## src/rtl/xs3_serial_rx_pkg.sv

```systemverilog
// xs3_serial_rx_pkg: shared state encoding and Excess-3 code constants
package xs3_serial_rx_pkg;
   typedef enum logic [1:0] {
      IDLE  = 2'd0,
      SHIFT = 2'd1,
      CHECK = 2'd2,
      HOLD  = 2'd3
   } state_e;
   localparam logic [3:0] XS3_MIN  = 4'b0011;
   localparam logic [3:0] XS3_MAX  = 4'b1100;
   localparam logic [3:0] XS3_ZERO = 4'b0011;
endpackage

```

## src/rtl/xs3_legal_chk.sv

```systemverilog
// xs3_legal_chk: flags a 4-bit code as a legal Excess-3 digit; built only with XS3_CHECK_EN
`ifdef XS3_CHECK_EN
module xs3_legal_chk
   import xs3_serial_rx_pkg::*;
(
   input  logic [3:0] code,
   output logic       legal
);
   assign legal = (code >= XS3_MIN) && (code <= XS3_MAX);
endmodule
`endif

```

## src/rtl/xs3_serial_rx.sv

```systemverilog
// xs3_serial_rx: serial Excess-3 digit receiver with legality check and valid/ready output; XS3_CHECK_EN enables the check
module xs3_serial_rx
   import xs3_serial_rx_pkg::*;
#(
   parameter bit MSB_FIRST = 1'b1
) (
   input  logic       clk,
   input  logic       rst_n,
   input  logic       start,
   input  logic       bit_in,
   input  logic       out_ready,
   output logic [3:0] digit,
   output logic       out_valid,
   output logic       err,
   output logic       busy,
   output logic [3:0] err_cnt
);
   state_e     state_q, state_d;
   logic [3:0] sh_q, sh_d;
   logic [1:0] cnt_q, cnt_d;
   logic [3:0] digit_q, digit_d;
   logic [3:0] err_cnt_q, err_cnt_d;
   logic       legal;

`ifdef XS3_CHECK_EN
   xs3_legal_chk u_chk (
      .code  (sh_q),
      .legal (legal)
   );
`else
   assign legal = 1'b1;
`endif

   // next-state: collect four bits, judge the code, then hold it until accepted
   always_comb begin
      state_d   = state_q;
      sh_d      = sh_q;
      cnt_d     = cnt_q;
      digit_d   = digit_q;
      err_cnt_d = err_cnt_q;
      case (state_q)
         IDLE: if (start) begin
            state_d = SHIFT;
            cnt_d   = 2'd0;
         end
         SHIFT: begin
            sh_d    = MSB_FIRST ? {sh_q[2:0], bit_in} : {bit_in, sh_q[3:1]};
            cnt_d   = cnt_q + 2'd1;
            state_d = (cnt_q == 2'd3) ? CHECK : SHIFT;
         end
         CHECK: begin
            state_d = legal ? HOLD : IDLE;
            if (legal) digit_d = sh_q;
            else if (err_cnt_q != 4'd15) err_cnt_d = err_cnt_q + 4'd1;
         end
         HOLD: if (out_ready) state_d = IDLE;
         default: state_d = IDLE;
      endcase
   end

   // state and datapath registers; reset discards any partial transfer
   always_ff @(posedge clk or negedge rst_n) begin
      if (!rst_n) begin
         state_q   <= IDLE;
         sh_q      <= 4'd0;
         cnt_q     <= 2'd0;
         digit_q   <= XS3_ZERO;
         err_cnt_q <= 4'd0;
      end else begin
         state_q   <= state_d;
         sh_q      <= sh_d;
         cnt_q     <= cnt_d;
         digit_q   <= digit_d;
         err_cnt_q <= err_cnt_d;
      end
   end

   assign digit     = digit_q;
   assign out_valid = (state_q == HOLD);
   assign busy      = (state_q != IDLE);
   assign err       = (state_q == CHECK) && !legal;
   assign err_cnt   = err_cnt_q;
endmodule
```

## config.mk

```make
export PLATFORM = asap7
export DESIGN_NAME = xs3_serial_rx
export DESIGN_NICKNAME = d
export VERILOG_FILES = /design/src/rtl/xs3_serial_rx_pkg.sv /design/src/rtl/xs3_legal_chk.sv /design/src/rtl/xs3_serial_rx.sv
export SDC_FILE = /design/constraint.sdc
export NUM_CORES = 1
export LEC_CHECK = 0
export ABC_AREA = 1
export BUFFER_PORTS_ARGS = -buffer_cell BUFx2_ASAP7_75t_R
export CAP_MARGIN = 20
export CORE_MARGIN = 0.75
export CORE_UTILIZATION = 50
export CORNER = WC
export CTS_BUF_LIST = BUFx2_ASAP7_75t_R
export DETAILED_ROUTE_END_ITERATION = 10
export GPL_TIMING_DRIVEN = 0
export PLACE_DENSITY = 0.83
export RECOVER_POWER = 50
export SLEW_MARGIN = 25
export SYNTH_ARGS = -nofsm -noshare
export SYNTH_HDL_FRONTEND = slang
export SYNTH_SLANG_ARGS = --single-unit
```

## constraint.sdc

```tcl
# times in ps, capacitances in fF
create_clock -name clk -period 730 [get_ports clk]
set_clock_uncertainty 10 [all_clocks]
set_input_delay 36.5 -clock clk [delete_from_list [all_inputs] [get_ports clk]]
set_output_delay 36.5 -clock clk [all_outputs]
set_load 1 [all_outputs]
```

==> impl_metrics.tcl, run 1 <==
set metrics [dict create \
    cpPeakStageDelay_ps 88 \
    timing.fmax_ghz 2.82 \
    synth.top_cell.area_share 0.473 \
    num-nets-final 104 \
    synth_cell_type_count 17 \
    cp.arrival_ps 380 \
    synthArstFlopShare 1.00 \
    crit_path_frequent_cell "NAND2x1" \
    antenna_cells 0 \
    grt_pass1_vias 635 \
    synth_top_flop_cell "DFFASRHQNx1" \
    drv_slew 0 \
    end_kind "flip-flop" \
    postCtsResizedCells 0 \
    die_height_um 5.89 \
    hold_ws_ps 8.74 \
    routed_wirelength_um 127 \
    ff2ff_setup_slack_ps 375 \
    ios 16 \
    cts_hold_buf 5 \
    post_cts.repair.setup_buffers 0 \
    gp_congestion 0.477 \
    dieArea_um2 34.6 \
    period_needed_ps 355 \
    fp-row-count 16 \
    core-area_um2 18.9 \
    portBuffers 10 \
    drt-pass1-iter-count 2 \
    start_kind "flip-flop" \
    drc_errors 0 \
    critPathKind "reg -> reg" \
    synth_common_cells "DFFASRHQNx1 (12), OAI21x1 (11), NAND2x1 (9)" \
    min_delay_path_depth 4 \
    crit_family "buffers and inverters" \
    drtIter0Drc 5 \
    drive_gt1_frac 0.330 \
    post-dp-hpwl_um 104 \
    hold_end "cnt_q[1]$_DFFE_PN0P_" \
    syn-cell-area_um2 9.62 \
    numPlacedInstances 121 \
    yosysSeqAreaShare 0.473 \
    final_cells 129 \
    cts_buffers 3 \
    synth_compound_area_frac 0.203 \
    path_cells "BUFx2, INVx1, NAND2x1, NAND2x1, OA21x2" \
    overflow 0 \
    final_util 0.644 \
    worstPathRequired_ps 755 \
    crit_buf_inv 2 \
    drt-vias-per-instance 4.64 \
    grtUsageTotal 0.0569 \
    crit_path_start "state_q[0]$_DFFE_PN0P_" \
    cts_max_level 1 \
    drv_cap 0 \
    cpMaxStageDelayCell "DFFASRHQNx1" \
    grt_pass1_wl_um 243 \
    avgSynthCellArea_um2 0.150 \
    synth.ff_latch_count 12 \
    layout_setup_ws_ps 375 \
    power_density_nw_per_um2 6640 \
    hold_start "start" \
    syn_inst 64 \
    rsz0062_at_grt "false" \
    clock-sinks 12 \
    power_leakage_nw 109 \
    final-hold-violation-count 0 \
    pre_cts_ws_ps 448 \
    crit-reg2reg-capture "cnt_q[0]$_DFFE_PN0P_" \
    initial_utilization 0.509 \
    ir_worst_vdd_v 0.00239 \
    synth_comb_area_leader "compound AO/OA/AOI/OAI gates" \
    cts-root-buf "BUFx2" \
    area_growth_pct 26.5 \
    ctsLongestPathBuffers 2 \
    period_share 0.486 \
    vias 598 \
    synth_fa_ha_area_frac 0 \
    synth_area_leaders "DFFASRHQNx1 (47%), OAI21x1 (13%), NAND2x1 (8.2%)" \
    r2r_cells 5 \
    clk_pin_slew_ps 31 \
    wire_per_inst_um 0.984 \
    synthXorXnorAreaFrac 0 \
    r2r_start "state_q[0]$_DFFE_PN0P_" \
    yosysTopAreaCell "DFFASRHQNx1" \
    status "finished, final reports clean" \
    finalSetupTns_ps 0 \
    synth_simple_gate_area_frac 0.174 \
    cts_tree "done" \
    final_antenna_net_count 0 \
    worstMarginPinSlew_ps 112 \
    synth.most_common_cell "DFFASRHQNx1" \
    die-width_um 5.89 \
    setup_viol 0 \
    hp-class "in -> reg" \
    relSlewSlack 0.650 \
    clock_latency_ps 59 \
    worstPathMaxFanout 7 \
    grt_max_degree 13 \
    yosysWarnings 1 \
]
state kept, by name (all words and copies together), names as in the netlist:
name,count
cnt_q,2
digit,4
sh_q,4
state_q,2
worst max-delay path by stage:
stage                                      end  cells past startpoint
final                     cnt_q[0]$_DFFE_PN0P_                      5
after global routing       sh_q[0]$_DFFE_PN0P_                      5
after CTS                                 busy                      3
after detailed placement  cnt_q[0]$_DFFE_PN0P_                      5
after global placement     sh_q[0]$_DFFE_PN0P_                      5
after floorplan            sh_q[0]$_DFFE_PN0P_                      5
worst reg2reg max path, stage by stage, from the launching register on:
cell	delay, ps
DFFASRHQNx1	88
BUFx2	56
INVx1	51
NAND2x1	59
NAND2x1	31
OA21x2	36
cells in the final DEF (no fill, tap or decap):
| cell | count |
|---|---|
| NOR2x1 | 3 |
| INVx1 | 7 |
| TIEHIx1 | 12 |
| INVx2 | 1 |
| TIELOx1 | 5 |
| OAI21x1 | 11 |
| AOI21x1 | 1 |
| BUFx12f | 1 |
| DFFASRHQNx1 | 12 |
| NAND2x2 | 2 |
| OA21x2 | 2 |
| NAND2x1 | 10 |
| AO21x1 | 4 |
| OR3x2 | 1 |
| AND2x2 | 1 |
| BUFx2 | 24 |
area by class of cell:
type                       instances  area [um2]
sequential                        12        4.55
multi-input combinational         35        3.57
fill                             124        6.72
tap                               32       0.933
buffer                             7       0.700
tie                               17       0.744
clock buffer                       3       0.219
inverter                           8       0.365
timing repair buffer              15        1.09
logic make-up (layout without fill, tap and decap cells):
kind of cell / count (synthesis) / in the layout
other: 2 / 17
and+or+nand+nor: 17 / 17
buffers and inverters: 15 / 33
DFF: 12 / 12
AOI/OAI and AO/OA: 18 / 18
stage by stage:
step | instance area (um2) | power, mW
detailed placement | 11.9 | 0.0768
finish | 12.2 | 0.0809
global placement | 11.9 | 0.0759
CTS | 12.5 | 0.0860
floorplan | 10.3 | 0.0696
global route | 12.2 | 0.0850
layer usage:
metal / track usage / up-vias / wire length [um]
M1: - / 243 / -
M2: 0.105 / 312 / 43
M3: 0.112 / 27 / 66
M4: 0.0247 / 16 / 8
M5: 0.0410 / 0 / 9
M6: 0 / 0 / 0
M7: 0 / - / 0
report_power, final:
| group | total [mW] | switching [mW] | internal [mW] | leakage (nW) |
|---|---|---|---|---|
| clock network | 0.00793 | 0.00464 | 0.00329 | 2.83 |
| registers | 0.0309 | 0.00523 | 0.0257 | 28.2 |
| logic | 0.0420 | 0.0229 | 0.0191 | 77.9 |
(Power assumes the default switching activity.)
==> run 2: changes to the inputs <==
--- a/config.mk
+++ b/config.mk
@@ -14,7 +14,7 @@
 export CTS_BUF_LIST = BUFx2_ASAP7_75t_R
 export DETAILED_ROUTE_END_ITERATION = 10
 export GPL_TIMING_DRIVEN = 0
-export PLACE_DENSITY = 0.83
+export PLACE_DENSITY = 0.86
 export RECOVER_POWER = 50
 export SLEW_MARGIN = 25
 export SYNTH_ARGS = -nofsm -noshare
==> constraint.sdc (replaced) <==
# times in ps, capacitances in fF
create_clock -name clk -period 308 [get_ports clk]
set_clock_uncertainty 10 [all_clocks]
set_input_delay 15.4 -clock clk [delete_from_list [all_inputs] [get_ports clk]]
set_output_delay 15.4 -clock clk [all_outputs]
set_load 1 [all_outputs]
==> run 2 against run 1 <==
Register-to-register slack lost 360 ps. Global-route usage decreased by 0.28 points. Count of clock-buffer cells in the layout unchanged. Clock power grew to 2.6 times the previous value. Largest power group unchanged. Cell area rose by 5.9%.
==> impl_metrics.tcl, run 2 (synthesis results as in run 1) <==
set metrics [dict create \
    status "finished, final reports clean" \
    ios 16 \
    ir_worst_vdd_v 0.00612 \
    drv_slew 0 \
    rsz0062_at_grt "false" \
    final_cell_mix "BUFx2 (26), DFFASRHQNx1 (12), TIEHIx1 (12), OAI21x1 (11), NAND2x1 (9)" \
    wl_m2_um 46 \
    grt_max_degree 13 \
    top_usage_layer "M2" \
    cts_tree "done" \
    num-nets-final 108 \
    critPathKind "reg -> out" \
    die-width_um 5.89 \
    final-hold-violation-count 0 \
    clk_pin_slew_ps 36 \
    drv_cap 0 \
    ctsLongestPathBuffers 2 \
    vias 595 \
    period_needed_ps 297 \
    period_share 0.963 \
    cp.arrival_ps 271 \
    cts_buffers 3 \
    grt_pass1_vias 636 \
    cts_max_level 1 \
    power_leakage_nw 123 \
    path_cells "BUFx12f, NAND2x2, BUFx2" \
    wl_m3_um 68 \
    wire_per_inst_um 0.963 \
    area_growth_pct 33.9 \
    grt_pass1_wl_um 246 \
    start_kind "flip-flop" \
    layout_commonest_cell "BUFx2" \
    initial_utilization 0.509 \
    drt-pass1-iter-count 2 \
    routed_wirelength_um 129 \
    use_m3 0.110 \
    place_area_um2 11.9 \
    portBuffers 10 \
    numPlacedInstances 121 \
    end_kind "primary output" \
    setup_viol 0 \
    power_density_nw_per_um2 16000 \
    power_uw 206 \
    drc_errors 0 \
    grtUsageTotal 0.0541 \
    post-dp-hpwl_um 100 \
    clock-sinks 12 \
    cpPeakStageDelay_ps 116 \
    cts-root-buf "BUFx2" \
    postCtsResizedCells 0 \
    hp-class "in -> reg" \
    final_util 0.682 \
    cpMaxStageDelayCell "DFFASRHQNx1" \
    core-area_um2 18.9 \
    worstPathRequired_ps 283 \
    overflow 0 \
    die_height_um 5.89 \
    final_cells 134 \
    final_area_um2 12.9 \
    gp_congestion 0.484 \
    final_antenna_net_count 0 \
    worstMarginPinSlew_ps 85.3 \
    fp-row-count 16 \
    timing.fmax_ghz 3.37 \
    grtUsagem2 0.112 \
    clock_latency_ps 59 \
    drt-vias-per-instance 4.44 \
    route.m4.wl_um 8 \
    antenna_cells 0 \
    grt_use_m4 0.0197 \
    relSlewSlack 0.734 \
    finalSetupTns_ps 0 \
    drive_gt1_frac 0.382 \
    worstPathMaxFanout 10 \
    drtIter0Drc 4 \
    dieArea_um2 34.6 \
]
## run 2: final timing paths
kind	to	from	cells past startpoint	slack (ps)
worst max-delay path	busy	state_q[1]$_DFFE_PN0P_	3	11
worst min-delay path	state_q[1]$_DFFE_PN0P_	out_ready	4	1
worst max register to register	state_q[0]$_DFFE_PN0P_	state_q[1]$_DFFE_PN0P_	4	19
worst min register to register	digit[3]$_DFFE_PN0P_	sh_q[3]$_DFFE_PN0P_	1	71
max in group asynchronous	digit[1]$_DFFE_PN1P_	rst_n	4	220
min in group asynchronous	sh_q[2]$_DFFE_PN0P_	rst_n	4	12
## run 2: what timing repair did
item                                    CTS  global route
setup buffers                             0             1
endpoints found under the setup margin    0             1
hold buffers                              8             0
endpoints found under the hold margin    17             0
## run 2: area by class of cell
type | instances | area (um2)
tie cells | 17 | 0.744
multi-input cells | 35 | 3.63
repair buffers | 19 | 1.40
clock inverters | 1 | 0.0583
fillers | 108 | 6.01
well taps | 32 | 0.933
flip-flops and latches | 12 | 4.55
inverters | 8 | 0.467
clock buffers | 3 | 0.219
plain buffers | 7 | 0.889
## run 2: worst max-delay path, delay by kind of cell (launching register included)
family                 cells  cell delay (ps)
AND/OR/NAND/NOR            1               20
buffers and inverters      2               74
flip-flops                 1              116
## run 2: per-layer routing
| layer | vias to the layer above | share of wire |
|---|---|---|
| M7 | - | 0 |
| M6 | 0 | 0 |
| M5 | 0 | 0.047 |
| M4 | 13 | 0.062 |
| M3 | 27 | 0.53 |
| M2 | 303 | 0.36 |
| M1 | 252 | - |
## run 2: report_power, final
group	total, mW	switching, mW	internal, mW
sequential	0.0740	0.0133	0.0607
clock	0.0205	0.0120	0.00845
combinational	0.111	0.0579	0.0533
## run 2: metrics by stage
stage	hold WS (ps)	setup slack (ps)
final	1.34	11.4
after global routing	2.16	0.569
after CTS	1.02	6.18
after detailed placement	18.4	24.0
after global placement	18.0	28.4
after floorplan	-37.4	35.8
==> run 3: changes to the inputs <==
--- a/config.mk
+++ b/config.mk
@@ -9,12 +9,12 @@
 export BUFFER_PORTS_ARGS = -buffer_cell BUFx2_ASAP7_75t_R
 export CAP_MARGIN = 20
 export CORE_MARGIN = 0.75
-export CORE_UTILIZATION = 50
+export CORE_UTILIZATION = 25
 export CORNER = WC
 export CTS_BUF_LIST = BUFx2_ASAP7_75t_R
 export DETAILED_ROUTE_END_ITERATION = 10
 export GPL_TIMING_DRIVEN = 0
-export PLACE_DENSITY = 0.86
+export PLACE_DENSITY = 0.54
 export RECOVER_POWER = 50
 export SLEW_MARGIN = 25
 export SYNTH_ARGS = -nofsm -noshare
==> run 3 against run 2 <==
Clock power fell by 9%. Global-route usage is 2.0 points lower. Count of clock-buffer cells in the layout stayed put. Register-to-register slack worse by 2 ps. Largest power group unchanged. Critical endpoint unchanged. Power decreased by 0.67%. Sequential power down 0.8%. Non-clock buffer count is 1 higher. Sequential share of layout area down 0.90 points.
==> impl_metrics.tcl, run 3 (synthesis results as in run 1) <==
set metrics [dict create \
    status "finished, final reports clean" \
    fp-row-count 22 \
    die-width_um 7.70 \
    cts_buffers 3 \
    clk_pin_slew_ps 32 \
    drv_cap 0 \
    cpPeakStageDelay_ps 108 \
    die_height_um 7.70 \
    routed_wirelength_um 132 \
    period_share 0.953 \
    final_antenna_net_count 0 \
    core-area_um2 36.6 \
    antenna_cells 0 \
    initial_utilization 0.263 \
    clock_latency_ps 58 \
    final_util 0.362 \
    relSlewSlack 0.734 \
    drive_gt1_frac 0.382 \
    drt-pass1-iter-count 2 \
    grtUsageTotal 0.0341 \
    worstMarginPinSlew_ps 85.2 \
    cp.arrival_ps 268 \
    cts-root-buf "BUFx2" \
    ctsLongestPathBuffers 2 \
    timing.fmax_ghz 3.41 \
    drv_slew 0 \
    post-dp-hpwl_um 105 \
    grt_max_degree 13 \
    final_cell_mix "BUFx2 (27), DFFASRHQNx1 (12), TIEHIx1 (12), OAI21x1 (11), NAND2x1 (9)" \
    grt_pass1_vias 625 \
    gp_congestion 0.481 \
    ios 16 \
    drt-vias-per-instance 4.11 \
    area_growth_pct 37.4 \
    cts_max_level 1 \
    portBuffers 10 \
    wire_per_inst_um 0.904 \
    worstPathMaxFanout 7 \
    setup_viol 0 \
    crit_family "flip-flops" \
    drtIter0Drc 11 \
    final-hold-violation-count 0 \
    end_kind "primary output" \
    dieArea_um2 59.4 \
    cpMaxStageDelayCell "DFFASRHQNx1" \
    power_density_nw_per_um2 15500 \
    grt_pass1_wl_um 255 \
    fill_cells 200 \
    rsz0062_at_grt "false" \
    finalSetupTns_ps 0 \
    period_needed_ps 293 \
    multi_input_area_um2 3.63 \
    vias 600 \
    worstPathRequired_ps 283 \
    drc_errors 0 \
    clock-sinks 12 \
    hp-class "in -> reg" \
    path_cells "BUFx12, NAND2x2, BUFx3" \
    start_kind "flip-flop" \
    critPathKind "reg -> out" \
    ir_worst_vdd_v 0.00300 \
    power_leakage_nw 122 \
    cts_tree "done" \
    num-nets-final 109 \
    layout_commonest_cell "BUFx2" \
    register_area_um2 4.55 \
    crit_buf_inv 2 \
    overflow 0 \
]
[run 3: area by class of cell]
| cell class | count | area share |
|---|---|---|
| Inverter | 8 | 0.0353 |
| Buffer | 7 | 0.0650 |
| Timing Repair Buffer | 20 | 0.111 |
| Clock buffer | 3 | 0.0165 |
| Sequential cell | 12 | 0.344 |
| Multi-Input combinational cell | 35 | 0.275 |
| Tap cell | 44 | 0.0970 |
| Tie cell | 17 | 0.0562 |
[run 3: power by group]
group          switching [mW]  leakage, nW  internal [mW]
sequential             0.0126         28.2         0.0608
combinational          0.0580         90.8         0.0544
clock                  0.0108         2.83        0.00781
[run 3: worst paths after layout]
path | slack (ps) | startpoint | depth (start not counted) | endpoint
max in group asynchronous | 217 | rst_n | 4 | digit[1]$_DFFE_PN1P_
max reg2reg | 17 | state_q[1]$_DFFE_PN0P_ | 4 | state_q[0]$_DFFE_PN0P_
min reg2reg | 72 | sh_q[3]$_DFFE_PN0P_ | 1 | digit[3]$_DFFE_PN0P_
min | 4 | out_ready | 4 | state_q[1]$_DFFE_PN0P_
min in group asynchronous | 16 | rst_n | 4 | digit[2]$_DFFE_PN0P_
max | 15 | state_q[1]$_DFFE_PN0P_ | 3 | busy
[run 3: routing by layer]
metal	track usage	vias up	wire (um)
M1	-	253	-
M2	0.0736	313	52
M3	0.0630	21	62
M4	0.0121	13	8
M5	0.0188	0	8
M6	0	0	0
M7	0	-	0
[run 3: worst register-to-register path: cells and delay by family (launching register included)]
| family | cells | stage delay [ps] |
|---|---|---|
| flip-flops | 1 | 108 |
| buffers and inverters | 2 | 82 |
| AND/OR/NAND/NOR | 1 | 54 |
| AO/OA/AOI/OAI | 1 | 13 |
[run 3: per-stage QoR]
stage	hold slack (ps)	power, mW	area, um2	setup slack, ps	cells
after CTS	2.53	0.204	13.1	8.62	144
after global routing	0.863	0.216	13.2	1.52	146
after global placement	19.0	0.181	12.3	27.3	133
final	3.94	0.204	13.2	14.6	146
after floorplan	-37.4	0.165	10.3	35.8	79
after detailed placement	19.9	0.182	12.3	26.0	133
[run 3: what timing repair did]
item                       in CTS  in global routing
resized for setup               0                  2
setup buffers                   0                  2
hold buffers                    8                  0
setup endpoints to repair       0                  1
hold endpoints to repair       17                  0
